<file path="config.mk">
export PLATFORM = ihp-sg13g2
export DESIGN_NAME = fft_stage_scheduler
export DESIGN_NICKNAME = d
export VERILOG_FILES = /design/src/rtl/fft_stage_scheduler.sv
export SDC_FILE = /design/constraint.sdc
export NUM_CORES = 1
export LEC_CHECK = 0
export ABC_CLOCK_PERIOD_IN_PS = 3520
export BUFFER_PORTS_ARGS = -buffer_cell sg13g2_buf_2
export CAP_MARGIN = 25
export CORE_MARGIN = 30
export CORE_UTILIZATION = 31
export CTS_CLUSTER_DIAMETER = 100
export CTS_CLUSTER_SIZE = 8
export DETAILED_ROUTE_END_ITERATION = 8
export PLACE_DENSITY = 0.46
export SLEW_MARGIN = 20
export SYNTH_ARGS = -nofsm -noshare
export SYNTH_HDL_FRONTEND = slang
export SYNTH_SLANG_ARGS = --single-unit
</file>
<file path="constraint.sdc">
create_clock -name clk -period 3.52 [get_ports clk]
set_input_delay 0.528 -clock clk [delete_from_list [all_inputs] [get_ports clk]]
set_output_delay 0.528 -clock clk [all_outputs]
set_load 0.02 [all_outputs]
</file>
<file path="src/rtl/fft_stage_scheduler.sv">
// Address and strobe scheduler for an in-place radix-2 DIF FFT.
// Ping-pong banks: each stage reads bank_sel and writes ~bank_sel. Reads are
// issued as a/b pairs per butterfly. Writes replay the reads BF_LAT cycles later.
// Optional build macro FFT_BITREV_OUT_EN: last-stage writes use bit-reversed
// addresses so that the result lands in natural order.
module fft_stage_scheduler #(
    parameter int N      = 256,
    parameter int SIZE   = 8,
    parameter int BF_LAT = 4
) (
    input  logic            clk,
    input  logic            rst_n,
    input  logic            start,
    input  logic            abort,
    output logic            en_rd,
    output logic [SIZE-1:0] rd_ptr,
    output logic [SIZE-2:0] rd_ptr_angle,
    output logic            en_wr,
    output logic [SIZE-1:0] wr_ptr,
    output logic            bank_sel,
    output logic [SIZE-1:0] stage,
    output logic            busy,
    output logic            done_o
);

    localparam int CNT_W = $clog2(BF_LAT + 1);
    localparam logic [SIZE-2:0] J_LAST     = (SIZE-1)'(N / 2 - 1);
    localparam logic [SIZE-1:0] STAGE_LAST = SIZE'(SIZE - 1);
    localparam logic [CNT_W-1:0] CNT_LAST  = CNT_W'(BF_LAT - 1);

    typedef enum logic [2:0] {
        IDLE, READ_A, READ_B, DRAIN, NEXT_STAGE, DONE
    } state_t;

    state_t            state_q, state_d;
    logic [SIZE-2:0]   j_q, j_d;
    logic [SIZE-1:0]   stage_q, stage_d;
    logic [CNT_W-1:0]  cnt_q, cnt_d;
    logic              bank_q, bank_d;

    logic              en_rd_q, en_rd_d;
    logic [SIZE-1:0]   rd_ptr_q, rd_ptr_d;
    logic [SIZE-2:0]   angle_q, angle_d;
    logic              busy_q, done_q;

    logic [SIZE-2:0]   mask, pos, hi;
    logic [SIZE-1:0]   addr_a, addr_b, stride;
    logic [SIZE-1:0]   wr_in;

    logic              en_dl_q   [BF_LAT];
    logic [SIZE-1:0]   addr_dl_q [BF_LAT];

    wire abort_busy = abort && (state_q != IDLE);

    // Next-state logic for the stage / butterfly sequencing FSM.
    always_comb begin
        // NOTE: every variable gets a default first so no path can infer a latch.
        state_d = state_q;
        j_d     = j_q;
        stage_d = stage_q;
        cnt_d   = cnt_q;
        bank_d  = bank_q;
        case (state_q)
            IDLE: begin
                if (start && !abort) begin
                    state_d = READ_A;
                    j_d     = '0;
                    stage_d = '0;
                end
            end
            READ_A: state_d = READ_B;
            READ_B: begin
                if (j_q != J_LAST) begin
                    state_d = READ_A;
                    j_d     = j_q + 1'b1;
                end else begin
                    state_d = DRAIN;
                    cnt_d   = '0;
                end
            end
            DRAIN: begin
                if (cnt_q == CNT_LAST) begin
                    state_d = (stage_q == STAGE_LAST) ? DONE : NEXT_STAGE;
                end else begin
                    cnt_d = cnt_q + 1'b1;
                end
            end
            NEXT_STAGE: begin
                state_d = READ_A;
                stage_d = stage_q + 1'b1;
                j_d     = '0;
                bank_d  = ~bank_q;
            end
            DONE:    state_d = IDLE;
            default: state_d = IDLE;
        endcase
        if (abort_busy) begin
            state_d = IDLE;
            j_d     = '0;
            stage_d = '0;
            cnt_d   = '0;
            bank_d  = 1'b0;
        end
    end

    // Butterfly addresses for the upcoming cycle; the stride mask splits j
    // into group bits (shifted up one place) and position-in-group bits.
    always_comb begin
        mask     = {(SIZE-1){1'b1}} >> stage_d;
        pos      = j_d & mask;
        hi       = j_d & ~mask;
        addr_a   = {hi, 1'b0} | {1'b0, pos};
        stride   = {1'b0, mask} + SIZE'(1);
        addr_b   = addr_a | stride;
        en_rd_d  = (state_d == READ_A) || (state_d == READ_B);
        rd_ptr_d = '0;
        angle_d  = '0;
        if (state_d == READ_A) begin
            rd_ptr_d = addr_a;
            angle_d  = pos << stage_d;
        end else if (state_d == READ_B) begin
            rd_ptr_d = addr_b;
        end
    end

`ifdef FFT_BITREV_OUT_EN
    // Last-stage write addresses are bit-reversed at the delay line entry.
    always_comb begin
        wr_in = rd_ptr_q;
        if (stage_q == STAGE_LAST) begin
            for (int i = 0; i < SIZE; i++) wr_in[i] = rd_ptr_q[SIZE-1-i];
        end
    end
`else
    // Write addresses are the read addresses, unmodified.
    always_comb wr_in = rd_ptr_q;
`endif

    // State and registered outputs.
    always_ff @(posedge clk or negedge rst_n) begin
        if (!rst_n) begin
            state_q  <= IDLE;
            j_q      <= '0;
            stage_q  <= '0;
            cnt_q    <= '0;
            bank_q   <= 1'b0;
            en_rd_q  <= 1'b0;
            rd_ptr_q <= '0;
            angle_q  <= '0;
            busy_q   <= 1'b0;
            done_q   <= 1'b0;
        end else begin
            // NOTE: sequential state uses non-blocking assignments only, so all
            // registers update together from the values before the edge.
            state_q  <= state_d;
            j_q      <= j_d;
            stage_q  <= stage_d;
            cnt_q    <= cnt_d;
            bank_q   <= bank_d;
            en_rd_q  <= en_rd_d;
            rd_ptr_q <= rd_ptr_d;
            angle_q  <= angle_d;
            busy_q   <= (state_d != IDLE);
            done_q   <= (state_d == DONE);
        end
    end

    // Write delay line: replays the read strobe/address BF_LAT cycles later.
    always_ff @(posedge clk or negedge rst_n) begin
        if (!rst_n) begin
            // NOTE: the delay line is reset (and flushed on abort) because stale
            // entries would otherwise emit spurious write strobes.
            for (int i = 0; i < BF_LAT; i++) begin
                en_dl_q[i]   <= 1'b0;
                addr_dl_q[i] <= '0;
            end
        end else if (abort_busy) begin
            for (int i = 0; i < BF_LAT; i++) begin
                en_dl_q[i]   <= 1'b0;
                addr_dl_q[i] <= '0;
            end
        end else begin
            en_dl_q[0]   <= en_rd_q;
            addr_dl_q[0] <= wr_in;
            for (int i = 1; i < BF_LAT; i++) begin
                en_dl_q[i]   <= en_dl_q[i-1];
                addr_dl_q[i] <= addr_dl_q[i-1];
            end
        end
    end

    assign en_rd        = en_rd_q;
    assign rd_ptr       = rd_ptr_q;
    assign rd_ptr_angle = angle_q;
    assign en_wr        = en_dl_q[BF_LAT-1];
    assign wr_ptr       = addr_dl_q[BF_LAT-1];
    assign bank_sel     = bank_q;
    assign stage        = stage_q;
    assign busy         = busy_q;
    assign done_o       = done_q;

endmodule

</file>
<file path="ihp-sg13g2_excerpts/config.mk">
# Some lines of ihp-sg13g2/config.mk
# A value set with ?= is a default, which the design's own settings replace.
export DONT_USE_CELLS += \
sg13g2_lgcp_1 \
sg13g2_sighold \
sg13g2_slgcp_1 \
sg13g2_dfrbp_2
export MIN_ROUTING_LAYER    ?= Metal2
export MAX_ROUTING_LAYER    ?= Metal5
</file>
<file path="ihp-sg13g2_excerpts/tech.lef">
# Some lines of ihp-sg13g2/lef/sg13g2_tech.lef
LAYER Metal2
  TYPE ROUTING ;
  DIRECTION VERTICAL ;
  PITCH 0.48 ;
  WIDTH 0.20 ;
END Metal2
LAYER Metal3
  TYPE ROUTING ;
  DIRECTION HORIZONTAL ;
  PITCH 0.42 ;
  WIDTH 0.20 ;
END Metal3
LAYER Metal4
  TYPE ROUTING ;
  DIRECTION VERTICAL ;
  PITCH 0.48 ;
  WIDTH 0.20 ;
END Metal4
LAYER Metal5
  TYPE ROUTING ;
  DIRECTION HORIZONTAL ;
  PITCH 0.42 ;
  WIDTH 0.20 ;
END Metal5
# Some lines of ihp-sg13g2/lef/sg13g2_stdcell.lef
SITE CoreSite
  CLASS CORE ;
  SIZE 0.48 BY 3.78 ;
END CoreSite
</file>
<file path="ihp-sg13g2_excerpts/setRC.tcl">
# Some lines of ihp-sg13g2/setRC.tcl
# kohm/um and pF/um, for estimates until the routed wires are extracted.
set_layer_rc -layer Metal2 -resistance 2.53519E-03 -capacitance 1.69121E-04
set_layer_rc -layer Metal3 -resistance 1.54329E-03 -capacitance 1.82832E-04
set_layer_rc -layer Metal4 -resistance 6.31424E-04 -capacitance 1.66454E-04
set_layer_rc -layer Metal5 -resistance 6.84051E-04 -capacitance 8.57431E-05
set_wire_rc -signal -resistance 2.07259E-03 -capacitance 1.73072E-04
set_wire_rc -clock -resistance 2.48603E-03 -capacitance 1.44812E-04
</file>
<file path="ihp-sg13g2_excerpts/cells.lib">
/* Excerpt of the cell library that the flow read, with its values unchanged. It holds, for a
   selection of cell families, the type with the most instances after synthesis of the first run. It
   also covers part of the worst setup path after layout of the first run. Delay tables are given
   for some arcs of that path. Further tables are examples, with their first few index points only.
   Everything else is left out. */
/* ihp-sg13g2/lib/sg13g2_stdcell_typ_1p20V_25C.lib */
library (sg13g2_stdcell_typ_1p20V_25C) {
  delay_model : table_lookup;
  capacitive_load_unit (1,pf);
  leakage_power_unit : "1pW";
  time_unit : "1ns";
  voltage_unit : "1V";
  nom_temperature : 25;
  nom_voltage : 1.2;
  operating_conditions (sg13g2_stdcell_typ_1p20V_25C) {
    process : 1;
    temperature : 25;
    voltage : 1.2;
  }
  power_lut_template (POWER_7x7ds1) {
    variable_1 : input_transition_time;
    variable_2 : total_output_net_capacitance;
  }
  lu_table_template (TIMING_DELAY_7x7ds1) {
    variable_1 : input_net_transition;
    variable_2 : total_output_net_capacitance;
  }
  power_lut_template (passive_POWER_7x1ds1) {
    variable_1 : input_transition_time;
  }
  cell (sg13g2_and2_1) {
    area : 9.072;
    cell_leakage_power : 137.61;
    pin (X) {
      direction : "output";
      function : "(A*B)";
      internal_power () {
        related_pin : "B";
        rise_power (POWER_7x7ds1) {
          index_1 ("0.0186, 0.0966");
          index_2 ("0.001, 0.0234, 0.039");
          values ( \
            "0.00794628, 0.00835555, 0.00835794", \
            "0.00769558, 0.00806195, 0.00815991" \
          );
        }
      }
    }
    pin (A) {
      direction : "input";
      capacitance : 0.00254256;
      rise_capacitance : 0.00254437;
      fall_capacitance : 0.00254074;
    }
    pin (B) {
      direction : "input";
      capacitance : 0.00253612;
      rise_capacitance : 0.0025895;
      fall_capacitance : 0.00248274;
    }
  }
  cell (sg13g2_buf_1) {
    area : 7.2576;
    pin (X) {
      direction : "output";
      function : "A";
      timing () {
        related_pin : "A";
        timing_sense : positive_unate;
        timing_type : combinational;
        cell_rise (TIMING_DELAY_7x7ds1) {
          index_1 ("0.0186, 0.0966, 0.174, 0.3294, 0.6408, 1.263, 2.5074");
          index_2 ("0.001, 0.0234, 0.039, 0.0648, 0.108, 0.18, 0.3");
          values ( \
            "0.0497009, 0.115315, 0.158891, 0.230819, 0.350969, 0.551218, 0.884669", \
            "0.0829743, 0.149228, 0.192875, 0.26469, 0.385024, 0.585176, 0.91895", \
            "0.103788, 0.170779, 0.214343, 0.286279, 0.406452, 0.606907, 0.940268", \
            "0.132908, 0.202704, 0.246186, 0.317797, 0.437829, 0.63809, 0.971759", \
            "0.172056, 0.249008, 0.292117, 0.363637, 0.483223, 0.683356, 1.01661", \
            "0.224761, 0.315172, 0.358203, 0.429152, 0.5489, 0.747993, 1.08054", \
            "0.295565, 0.406667, 0.45348, 0.525325, 0.64542, 0.845755, 1.1786" \
          );
        }
      }
    }
    pin (A) {
      direction : "input";
      capacitance : 0.00226339;
      rise_capacitance : 0.00229273;
      fall_capacitance : 0.00223405;
    }
  }
  cell (sg13g2_dfrbpq_1) {
    area : 48.9888;
    cell_leakage_power : 510.516;
    pin (Q) {
      direction : "output";
      function : "IQ";
    }
    pin (CLK) {
      direction : "input";
      capacitance : 0.00276968;
      rise_capacitance : 0.00296935;
      fall_capacitance : 0.00253673;
      internal_power () {
        rise_power (passive_POWER_7x1ds1) {
          index_1 ("0.0186, 0.0966");
          values ( \
            "0.0110468, 0.0106605" \
          );
        }
      }
    }
    pin (D) {
      direction : "input";
      capacitance : 0.00141962;
      rise_capacitance : 0.00140953;
      fall_capacitance : 0.00142972;
    }
    pin (RESET_B) {
      direction : "input";
      capacitance : 0.00508666;
      rise_capacitance : 0.00509659;
      fall_capacitance : 0.00507838;
    }
    ff (IQ,IQN) {
      clear : "RESET_B'";
      clocked_on : "CLK";
      next_state : "D";
    }
  }
  cell (sg13g2_inv_1) {
    area : 5.4432;
    cell_leakage_power : 63.0032;
    pin (Y) {
      direction : "output";
      function : "!(A)";
    }
    pin (A) {
      direction : "input";
      capacitance : 0.00286745;
      rise_capacitance : 0.0029192;
      fall_capacitance : 0.00281571;
    }
  }
  cell (sg13g2_nand4_1) {
    area : 10.8864;
    pin (Y) {
      direction : "output";
      function : "!(A*B*C*D)";
      timing () {
        related_pin : "D";
        timing_sense : negative_unate;
        timing_type : combinational;
        cell_fall (TIMING_DELAY_7x7ds1) {
          index_1 ("0.0186, 0.0966, 0.174, 0.3294, 0.6408, 1.263, 2.5074");
          index_2 ("0.001, 0.0234, 0.039, 0.0648, 0.108, 0.18, 0.3");
          values ( \
            "0.0829563, 0.26089, 0.383439, 0.585524, 0.924268, 1.4886, 2.429", \
            "0.108794, 0.289985, 0.412895, 0.615797, 0.954387, 1.51909, 2.45905", \
            "0.1265, 0.313436, 0.436884, 0.639755, 0.978807, 1.54337, 2.48389", \
            "0.15249, 0.354015, 0.480567, 0.684932, 1.02435, 1.58912, 2.53059", \
            "0.187634, 0.422377, 0.557601, 0.77073, 1.11463, 1.68012, 2.62139", \
            "0.228723, 0.531543, 0.685669, 0.918641, 1.28188, 1.86062, 2.80524", \
            "0.284925, 0.693449, 0.885356, 1.15815, 1.56272, 2.18255, 3.1595" \
          );
        }
      }
    }
    pin (A) {
      direction : "input";
      capacitance : 0.00287103;
      rise_capacitance : 0.00290247;
      fall_capacitance : 0.00283958;
    }
    pin (B) {
      direction : "input";
      capacitance : 0.00301034;
      rise_capacitance : 0.00310698;
      fall_capacitance : 0.00291369;
    }
    pin (C) {
      direction : "input";
      capacitance : 0.00302907;
      rise_capacitance : 0.00313842;
      fall_capacitance : 0.00291972;
    }
    pin (D) {
      direction : "input";
      capacitance : 0.00299934;
      rise_capacitance : 0.00312127;
      fall_capacitance : 0.00287742;
    }
  }
  cell (sg13g2_nor4_2) {
    area : 21.7728;
    pin (Y) {
      direction : "output";
      function : "!(A+B+C+D)";
      timing () {
        related_pin : "B";
        timing_sense : negative_unate;
        timing_type : combinational;
        cell_rise (TIMING_DELAY_7x7ds1) {
          index_1 ("0.0186, 0.0966, 0.174, 0.3294, 0.6408, 1.263, 2.5074");
          index_2 ("0.001, 0.0468, 0.078, 0.1296, 0.216, 0.36, 0.6");
          values ( \
            "0.106402, 0.381209, 0.565723, 0.870422, 1.38039, 2.23012, 3.64633", \
            "0.131772, 0.407908, 0.592791, 0.898184, 1.40872, 2.25888, 3.6756", \
            "0.148284, 0.429142, 0.614416, 0.91995, 1.43094, 2.28123, 3.69725", \
            "0.171035, 0.469407, 0.655678, 0.961455, 1.47611, 2.32276, 3.73989", \
            "0.198486, 0.541047, 0.735455, 1.04524, 1.55715, 2.40812, 3.82583", \
            "0.229612, 0.652975, 0.869757, 1.19948, 1.724, 2.5772, 3.99471", \
            "0.283305, 0.82364, 1.08197, 1.45514, 2.02385, 2.90841, 4.33699" \
          );
        }
      }
    }
    pin (A) {
      direction : "input";
      capacitance : 0.00575888;
      rise_capacitance : 0.00569235;
      fall_capacitance : 0.0058254;
    }
    pin (B) {
      direction : "input";
      capacitance : 0.00571716;
      rise_capacitance : 0.00569981;
      fall_capacitance : 0.0057345;
    }
    pin (C) {
      direction : "input";
      capacitance : 0.00567206;
      rise_capacitance : 0.00570015;
      fall_capacitance : 0.00564397;
    }
    pin (D) {
      direction : "input";
      capacitance : 0.00553397;
      rise_capacitance : 0.00571868;
      fall_capacitance : 0.00534926;
    }
  }
}
</file>
# After elaboration in Yosys (flattened, before gate mapping)
# Cells that the tools add are included.
[totals]
regBits = 76
output_inout_bits = 36
word_cells = 76
[classes]
addsub = 4
n_eq_ne = 12
n_shift = 2
mux = 24
n_bitwise = 6
n_reduce_logical = 10
[ops]
columns = ["cell", "count"]
rows = [
  ["2-to-1 mux 32 bit", 1],
  ["2-to-1 mux 8 bit", 4],
  ["2-to-1 mux 7 bit", 4],
  ["case mux 7 bit (3 select lines)", 1],
  ["2-to-1 mux 3 bit", 6],
  ["case mux 8 bit (2 select lines)", 1],
  ["case mux 3 bit (5 select lines)", 1],
  ["bitwise AND 7 bit", 2],
  ["equality test 3 x 2 -> 1 bit, second input constant", 4],
  ["nonzero test 3 bit", 3],
  ["adder 7 x 1 -> 8 bit, second input constant", 1],
  ["adder 8 x 1 -> 8 bit, second input constant", 1],
  ["equality test 8 x 3 -> 1 bit, second input constant", 1],
  ["OR 8 x 7 -> 8 bit", 1],
  ["OR 8 bit", 1],
  ["<< shifter 7 x 8 -> 7 bit", 1],
  ["right shift 7 x 8 -> 7 bit, first input constant", 1],
  ["adder 7 x 1 -> 7 bit, second input constant", 1],
  ["!= test 7 bit, second input constant", 1],
  ["inverter 7 bit", 1],
  ["equality test 3 x 1 -> 1 bit, second input constant", 2],
  ["equality test 3 bit, second input constant", 2],
  ["!= test 3 bit, second input constant", 2],
  ["case mux 3 bit (2 select lines)", 1],
  ["11 further kinds", 14],
]

# Longest topological paths before layout
# Gate-level depths: netlist of the first run.
[depth]
ltp_word = 12
depth_mapped = 13
ltp_nobuf = 9

# Worst setup path after synthesis of the first run
# Ideal clock, no wire load.
[synth_path]
path_kind = "input-to-reg"
from = "input port abort"
to = "register rd_ptr_q[3] (netlist: rd_ptr[3])"
t_arrival_ns = 1.775
required_ns = 3.398
path_slack_ns = 1.622
cell_stages = 10
n_path_buf = 2
path_cell_list = "buf_4 nand2b_1 a21oi_1 a21oi_1 nor4_2 nand4_1 buf_4 nor2_2 mux2_1 a21oi_1"
[synth_between]
elab_chain_cells = 12
[synth_lines]
columns = ["element", "line_no", "rtl"]
rows = [
  ["start: declaration", "14", "input logic abort,"],
  ["branches (longest 11 deep; another with adder 7 x 1 -> 8 bit)", "--", ""],
  ["2-to-1 mux 8 bit (*)", "118", "if (state_d == READ_A) begin"],
  ["named net rd_ptr_d[3]", "42", "logic [SIZE-1:0] rd_ptr_q, rd_ptr_d;"],
  ["end signal: assignment", "161", "rd_ptr_q <= rd_ptr_d;"],
  ["end: declaration", "42", ""],
]
# Mark *: on every way through the listed nets, which the timed path passes.
# A chain may end at the register's enable or synchronous reset.

# Worst setup path in the final report of the first run
[layout_path]
from = "register stage_q[2] (netlist: stage[2])"
to = "register rd_ptr_q[5] (netlist: rd_ptr[5])"
[layout_between]
elab_chain_cells = 10
[layout_lines]
columns = ["element", "line_no", "rtl"]
rows = [
  ["start: declaration", "37", "logic [SIZE-1:0] stage_q, stage_d;"],
  ["start signal: assignment", "157", "stage_q <= stage_d;"],
  ["branches (longest 9 deep; another with adder 8 x 1 -> 8 bit)", "--", ""],
  ["2-to-1 mux 8 bit (*)", "118", ""],
  ["named net rd_ptr_d[5]", "42", ""],
]
# Marks and branches as above.

# The excerpt's cells in the synthesized netlist of the first run
[synth_cell_usage]
columns = ["cell", "count", "area_um2"]
rows = [
  ["dfrbpq_1", 76, 3723.1],
  ["and2_1", 46, 417.3],
  ["inv_1", 25, 136.1],
  ["buf_1", 17, 123.4],
  ["nand4_1", 8, 87.1],
  ["nor4_2", 3, 65.3],
  ["other types (32)", 211, 2260.6],
  ["total", 386, 6812.9],
]

# Cell delays on the worst setup path of the routed design of the first run
# Extracted parasitics: loads include the wires, and delays are computed at the effective capacitance, not at the whole load.
[layout_path_start]
path_kind = "reg-to-reg"
launch_clock_arrival_ns = 0.2857
[layout_path_arcs]
columns = ["cell", "arc", "edge_in_out", "wire_delay_in_ns", "in_slew_ns", "fanout", "output_load_pF", "arc_delay_ns"]
rows = [
  ["dfrbpq_1", "CLK->Q", "rise->rise", 0.0000, 0.0272, 7, 0.0363, 0.2612],
  ["and3_2", "C->X", "rise->rise", 0.0002, 0.1524, 5, 0.0270, 0.2222],
  ["nand4_1", "B->Y", "rise->fall", 0.0007, 0.0798, 3, 0.0170, 0.2218],
  ["mux2_1", "S->X", "fall->fall", 0.0001, 0.2245, 2, 0.0163, 0.2184],
  ["nor4_2", "B->Y", "fall->rise", 0.0002, 0.0744, 3, 0.0134, 0.1990],
  ["nand4_1", "D->Y", "rise->fall", 0.0002, 0.1715, 6, 0.0307, 0.3704],
  ["nor2_2", "B->Y", "fall->rise", 0.0005, 0.3670, 4, 0.0172, 0.1752],
  ["buf_1", "A->X", "rise->rise", 0.0001, 0.1478, 8, 0.0375, 0.2023],
  ["nand2_1", "A->Y", "rise->fall", 0.0009, 0.1584, 1, 0.0036, 0.0784],
  ["a221oi_1", "B1->Y", "fall->rise", 0.0000, 0.0564, 1, 0.0039, 0.1348],
]
[layout_path_end]
t_arrival_ns = 2.3724
required_ns = 3.6633
path_slack_ns = 1.2910

==> results of run 1 <==
-- Yosys cell counts (2+ instances only) --
cell,count,share of area
nor2b_1,5,0.0067
buf_2,2,0.0027
nor2_1,24,0.026
inv_1,25,0.020
buf_4,4,0.0085
nand3b_1,2,0.0037
nand2_1,18,0.019
nand3_1,12,0.016
or3_1,4,0.0075
buf_1,17,0.018
nor4_1,5,0.0080
or2_1,7,0.0093
a21o_1,9,0.017
xnor2_1,2,0.0043
or2_2,2,0.0032
dfrbpq_1,76,0.55
nor3_1,12,0.016
or4_1,5,0.011
and4_1,2,0.0043
nor2_2,4,0.0064
nand2b_1,8,0.011
nor4_2,3,0.0096
nand4_1,8,0.013
nor3_2,2,0.0048
a221oi_1,7,0.015
and3_1,7,0.013
a21oi_1,21,0.028
mux2_1,10,0.027
or3_2,2,0.0043
buf_8,5,0.017
o21ai_1,20,0.027
and2_1,46,0.061
a22oi_1,5,0.0080
-- final cells by class --
type / count / area, um2 / share of cell area
inverters: 26 / 143 / 0.0183
clock inverters: 4 / 21.8 / 0.00278
multi-input cells: 256 / 2630 / 0.335
clock buffers: 17 / 749 / 0.0955
repair buffers: 70 / 579 / 0.0738
flip-flops and latches: 76 / 3720 / 0.475
-- power by group through the flow --
stage / clock network (mW) / logic (mW) / registers, mW
3_3_place_gp: 0 / 0.331 / 1.33
5_1_grt: 1.02 / 0.371 / 1.33
3_5_place_dp: 0 / 0.332 / 1.33
6_report: 0.966 / 0.327 / 1.32
2_1_floorplan: 0 / 0.219 / 1.34
4_1_cts: 0.987 / 0.333 / 1.32
-- path summary, 6_finish.rpt --
path                               start         endpoint  slack [ps]  cells after the start
max reg2reg                     stage[2]        rd_ptr[5]        1290                      9
min                        addr_dl_q[28]    addr_dl_q[20]         250                      1
min in group asynchronous          rst_n  rd_ptr_angle[3]         420                      1
max                             stage[2]        rd_ptr[5]        1290                      9
max in group asynchronous          rst_n        wr_ptr[0]        2320                      4
min reg2reg                addr_dl_q[28]    addr_dl_q[20]         250                      1
-- per-layer routing --
| layer | GRT usage | wire length (um) | vias to the layer above |
|---|---|---|---|
| Metal4 | 0 | 173 | 0 |
| Metal3 | 0.0671 | 5800 | 36 |
| Metal2 | 0.104 | 6840 | 1308 |
| Metal5 | 0 | 0 | - |
| Metal1 | - | - | 1503 |
-- critical path, stage by stage, from the launching register on --
cell	delay, ps
dfrbpq_1	260
and3_2	220
nand4_1	220
mux2_1	220
nor4_2	200
nand4_1	370
nor2_2	180
buf_1	200
nand2_1	80
a221oi_1	130
-- cells in the final DEF, fill, tap and decap left out --
| cell type | count |
|---|---|
| a21o_1 | 9 |
| a21oi_1 | 21 |
| a221oi_1 | 7 |
| a22oi_1 | 5 |
| and2_1 | 46 |
| and2_2 | 1 |
| and3_1 | 7 |
| and3_2 | 1 |
| and4_1 | 2 |
| and4_2 | 1 |
| buf_1 | 31 |
| buf_16 | 16 |
| buf_2 | 39 |
| buf_8 | 1 |
| dfrbpq_1 | 76 |
| inv_1 | 29 |
| inv_2 | 1 |
| mux2_1 | 10 |
| nand2_1 | 18 |
| nand2b_1 | 8 |
| nand2b_2 | 1 |
| nand3_1 | 12 |
| nand3b_1 | 2 |
| nand4_1 | 8 |
| nor2_1 | 24 |
| nor2_2 | 4 |
| nor2b_1 | 5 |
| nor3_1 | 12 |
| nor3_2 | 2 |
| nor4_1 | 5 |
| nor4_2 | 3 |
| o21ai_1 | 20 |
| or2_1 | 7 |
| or2_2 | 2 |
| or3_1 | 4 |
| or3_2 | 2 |
| or4_1 | 5 |
| xnor2_1 | 2 |
-- through the flow --
step                      instance area, um2  utilization
after floorplan                         6810            -
after global placement                  7070        0.325
after detailed placement                7070        0.325
after CTS                               7850        0.360
after global routing                    7850        0.360
final                                   7850        0.360
-- registers in the layout, summed over array words and instances (netlist names) --
register	flops
addr_dl_q	24
rd_ptr	8
stage	8
wr_ptr	8
j_q	7
rd_ptr_angle	7
cnt_q	3
en_dl_q	3
state_q	3
bank_sel	1
busy	1
done_o	1
en_rd	1
en_wr	1
-- logic make-up after synthesis --
family	after synthesis	share of synthesized area
muxes	10	0.0266
DFF	76	0.546
AOI/OAI and AO/OA	62	0.0942
xor gates and xnor gates	2	0.00426
and+or+nand+nor	182	0.261
buffers and inverters	54	0.0676
==> reports/results.txt, run 1 <==
CP arrival: 2370 ps
Initial DRC Count: 192
Logic pwr share: 0.125
Switching Fraction: 0.204
WS Path Type: reg2reg
Final Skew: 13.1 ps
HPWL after detailed placement: 9850 um
required time worst endpoint: 3660 ps
antenna viol nets, final: 0
CP endpoint kind: flip-flop
clock latency on the worst-skew pair: 300 ps
total nets after synthesis: 390
Cells after Synth: 386
IO Port Bufs: 39
Synth Cell Area: 0.00681 mm2
syn avg cell area: 17.7 um2
n_taps: 0
Slew Limit Fails: 0
Seq cells post-synth: 76
crit-path max FO: 8
VDD IR max: 3.96 mV
Final nets: 451
leakage power figure: 913 nW
setup TNS: 0 ps
WL/cell: 28.5 um
post-route minimum period: 2230 ps
worst-margin pin slew: 519 ps
die width: 208 um
Pre-antenna DRT Iters: 4
register area share after synthesis: 0.546
hold slack final: 249 ps
H-tree levels: 4
Post-Route WL: 12800 um
relative slew slack: 0.793
max-fanout violation count: 1
Max Buffers Root-to-Sink: 2
post-CTS sizing: 0
Synth Warn #: 1
fraction of layout cells with a size suffix above 1: 0.165
largest net degree at the start of global routing: 17
Fillers: 1406
worst setup slack after layout: 1290 ps
sequential share of power: 0.506
Sink Count: 76
first-pass GRT wire length: 20100 um
unrepaired setup endpoints after global routing: no
DIE AREA: 0.0434 mm2
Final Hold Fails: 0
Int Pwr: 2.08 mW
Starting Density: 0.313
setup slack after placement: 1120 ps
total global-route track usage: 0.0417
Pwr Total: 2.62 mW
antenna violations before repair: 0
Ant. Diodes: 0
Placed Cells: 428
fin cells: 449
highest clock rate: 0.449 GHz
startpoint types: flip-flop
number of max-cap violations: 0
Num CTS Buffers: 17
drt drc: 0
clock slew at reported path FFs: 30 ps
die height: 208 um
CTS tree: done
Cell variety after synth: 38
Hold Buf Count CTS: 0
DR vias: 2847
failing checks: fanout limit
# setup viols final: 0
gpl congestion: 0.499
vias in the first global route: 2964
postcts setup bufs: 0
Clock Power Share: 0.369
main flop type after synthesis: dfrbpq_1
vias per cell: 6.34
status: complete, but fails checks
standard-cell rows: 39
Hold Path Class: reg2reg
IO Pins: 40
P_sw: 0.532 mW
Tcrit/Tclk final: 0.633
Overflow after GRT: 0
PD cells: 333 mW/mm2
Synth-to-Final Area Change: 15.2%
core area: 0.0218 mm2
CTS root buf: buf_8
Power figures use the tool's default switching activity.
==> run 2, diff against run 1 <==
--- a/config.mk
+++ b/config.mk
@@ -5,7 +5,7 @@
 export SDC_FILE = /design/constraint.sdc
 export NUM_CORES = 1
 export LEC_CHECK = 0
-export ABC_CLOCK_PERIOD_IN_PS = 3520
+export ABC_CLOCK_PERIOD_IN_PS = 1960
 export BUFFER_PORTS_ARGS = -buffer_cell sg13g2_buf_2
 export CAP_MARGIN = 25
 export CORE_MARGIN = 30
@@ -13,7 +13,7 @@
 export CTS_CLUSTER_DIAMETER = 100
 export CTS_CLUSTER_SIZE = 8
 export DETAILED_ROUTE_END_ITERATION = 8
-export PLACE_DENSITY = 0.46
+export PLACE_DENSITY = 0.48
 export SLEW_MARGIN = 20
 export SYNTH_ARGS = -nofsm -noshare
 export SYNTH_HDL_FRONTEND = slang
==> constraint.sdc (replaced) <==
create_clock -name clk -period 1.96 [get_ports clk]
set_input_delay 0.294 -clock clk [delete_from_list [all_inputs] [get_ports clk]]
set_output_delay 0.294 -clock clk [all_outputs]
set_load 0.02 [all_outputs]
==> reports/results.txt, run 2 (synthesized netlist as in run 1, its figures left out) <==
Final Hold Fails: 0 (unchanged)
vias in the first global route: 3044 (+2.7%)
WL Metal3: 5900 um (+1.6%)
CP arrival: 1960 ps (-410 ps)
post-route minimum period: 1780 ps (-444 ps)
Post-Route WL: 13200 um (+3.4%)
WL/cell: 28.2 um (-1.1%)
fraction of layout cells with a size suffix above 1: 0.173 (+0.00790)
cells along the critical path: and2_2, nand4_1, mux2_1, nor4_2, nand4_1, buf_2, buf_1, nor2_2, mux2_1, a21oi_1
setup slack after placement: 40.2 ps (-1080 ps)
clock slew at reported path FFs: 30 ps (about the same)
CP endpoint kind: flip-flop
Final Skew: 5.89 ps (-7.21 ps)
CTS tree: done
# setup viols final: 0 (unchanged)
DIE AREA: 0.0434 mm2 (unchanged)
required time worst endpoint: 2130 ps (-1530 ps)
Max stage delay cell, worst path: dfrbpq_1
Slew Limit Fails: 0 (unchanged)
Hold Buf Count CTS: 0 (unchanged)
crit-path max FO: 6 (-2)
total global-route track usage: 0.0428 (+0.00111)
gpl congestion: 0.491 (-1.5%)
Final nets: 471 (+4.4%)
R2R depth: 10 (+1)
Metal4 wire length: 296 um (+71%)
number of max-cap violations: 0 (unchanged)
Critical Path Max Stage Delay: 250 ps (-120 ps)
failing checks: fanout limit
DR vias: 2926 (+2.8%)
hold slack final: 230 ps (-18.6 ps)
worst setup slack after layout: 175 ps (-1120 ps)
CTS root buf: buf_8
relative slew slack: 0.851 (+0.0582)
standard-cell rows: 39 (unchanged)
antenna violations before repair: 0 (unchanged)
PD cells: 591 mW/mm2 (+77%)
first-pass GRT wire length: 20800 um (+3.4%)
Pwr Total: 4.74 mW (+81%)
setup TNS: 0 ps (unchanged)
max reg flops: 24 (unchanged)
Crit path depth: 10 (+1)
Tcrit/Tclk final: 0.911 (+0.277)
IO Pins: 40 (unchanged)
leakage power figure: 902 nW (-1.1%)
Metal2 wire length: 7060 um (+3.1%)
commonest non-fill, non-tap cell in the layout: dfrbpq_1
antenna viol nets, final: 0 (unchanged)
worst-margin pin slew: 373 ps (-146 ps)
CP top delay family: simple AND/OR/NAND/NOR gates
Pre-antenna DRT Iters: 4 (unchanged)
highest clock rate: 0.560 GHz (+25%)
commonest non-fill, non-tap cells in the layout: dfrbpq_1, buf_1, and2_1, buf_2, inv_1
max-fanout violation count: 1 (unchanged)
Synth-to-Final Area Change: 17.7%
clock latency on the worst-skew pair: 290 ps (about the same)
n_taps: 0 (unchanged)
HPWL after detailed placement: 10300 um (+4.2%)
IO Port Bufs: 39 (unchanged)
unrepaired setup endpoints after global routing: no
Sink Count: 76 (unchanged)
Fillers: 1396 (-0.71%)
Hold Path Class: in2async
H-tree levels: 4 (unchanged)
Biggest register: addr_dl_q
core area: 0.0218 mm2 (unchanged)
startpoint types: flip-flop
Starting Density: 0.313 (unchanged)
VDD IR max: 6.04 mV (+53%)
largest net degree at the start of global routing: 17 (unchanged)
CP Buf/Inv Count: 2 (+1)
WS Path Type: reg2reg
die height: 208 um (unchanged)
final core occ: 0.368 (+0.00799)
drt drc: 0 (unchanged)
Ant. Diodes: 0 (unchanged)
Max Buffers Root-to-Sink: 2 (unchanged)
status: complete, but fails checks
Num CTS Buffers: 17 (unchanged)
die width: 208 um (unchanged)
Initial DRC Count: 146 (-24%)
Overflow after GRT: 0 (unchanged)
vias per cell: 6.24 (-1.6%)
run 2: cell types whose count changed in the layout (fill, tap and decap cells not counted), sizes merged:
cell and change:
buf +20
run 2: layout make-up:
cell class	instances	area (um2)	area share
flip-flops and latches	76	3720	0.464
clock buffers	17	749	0.0934
clock inverters	4	21.8	0.00271
inverters	26	143	0.0179
multi-input cells	256	2630	0.329
repair buffers	90	748	0.0932
run 2: stage by stage:
step                      instance area (um2)  std cells
final                                    8020        469
after CTS                                7990        468
after global placement                   7220        447
after detailed placement                 7220        447
after floorplan                          6810        386
after global routing                     8020        469
run 2: worst paths after layout:
kind / start / slack (ps) / end
setup / recovery: state_q[2] / 180 / rd_ptr[3]
hold / removal: rst_n / 230 / rd_ptr[3]
setup reg to reg: state_q[2] / 180 / rd_ptr[3]
hold reg to reg: addr_dl_q[21] / 250 / addr_dl_q[13]
max in group asynchronous: rst_n / 1240 / wr_ptr[1]
min in group clk: addr_dl_q[21] / 250 / addr_dl_q[13]
run 2: worst reg2reg max path, stage delays in order (launching register included):
cell and delay, ps:
dfrbpq_1 250, and2_2 150, nand4_1 160, mux2_1 200, nor4_2 180, nand4_1 150
buf_2 140, buf_1 120, nor2_2 80, mux2_1 170, a21oi_1 70
run 2: layer usage:
metal,up-vias,share of wire,global-route usage
Metal5,-,0,0
Metal4,0,0.022,0
Metal3,56,0.44,0.0680
Metal2,1333,0.53,0.108
Metal1,1537,-,-
run 2: repair_timing:
| item | 4_1_cts | 5_1_grt |
|---|---|---|
| gates resized for setup | 0 | 3 |
| endpoints found under the setup margin | 0 | 3 |
| setup buffers | 0 | 1 |
run 2: report_power, final:
group	switching, mW	total (mW)	internal [mW]
Combinational	0.409	0.635	0.226
Clock	0.503	1.73	1.22
Sequential	0.0607	2.37	2.31
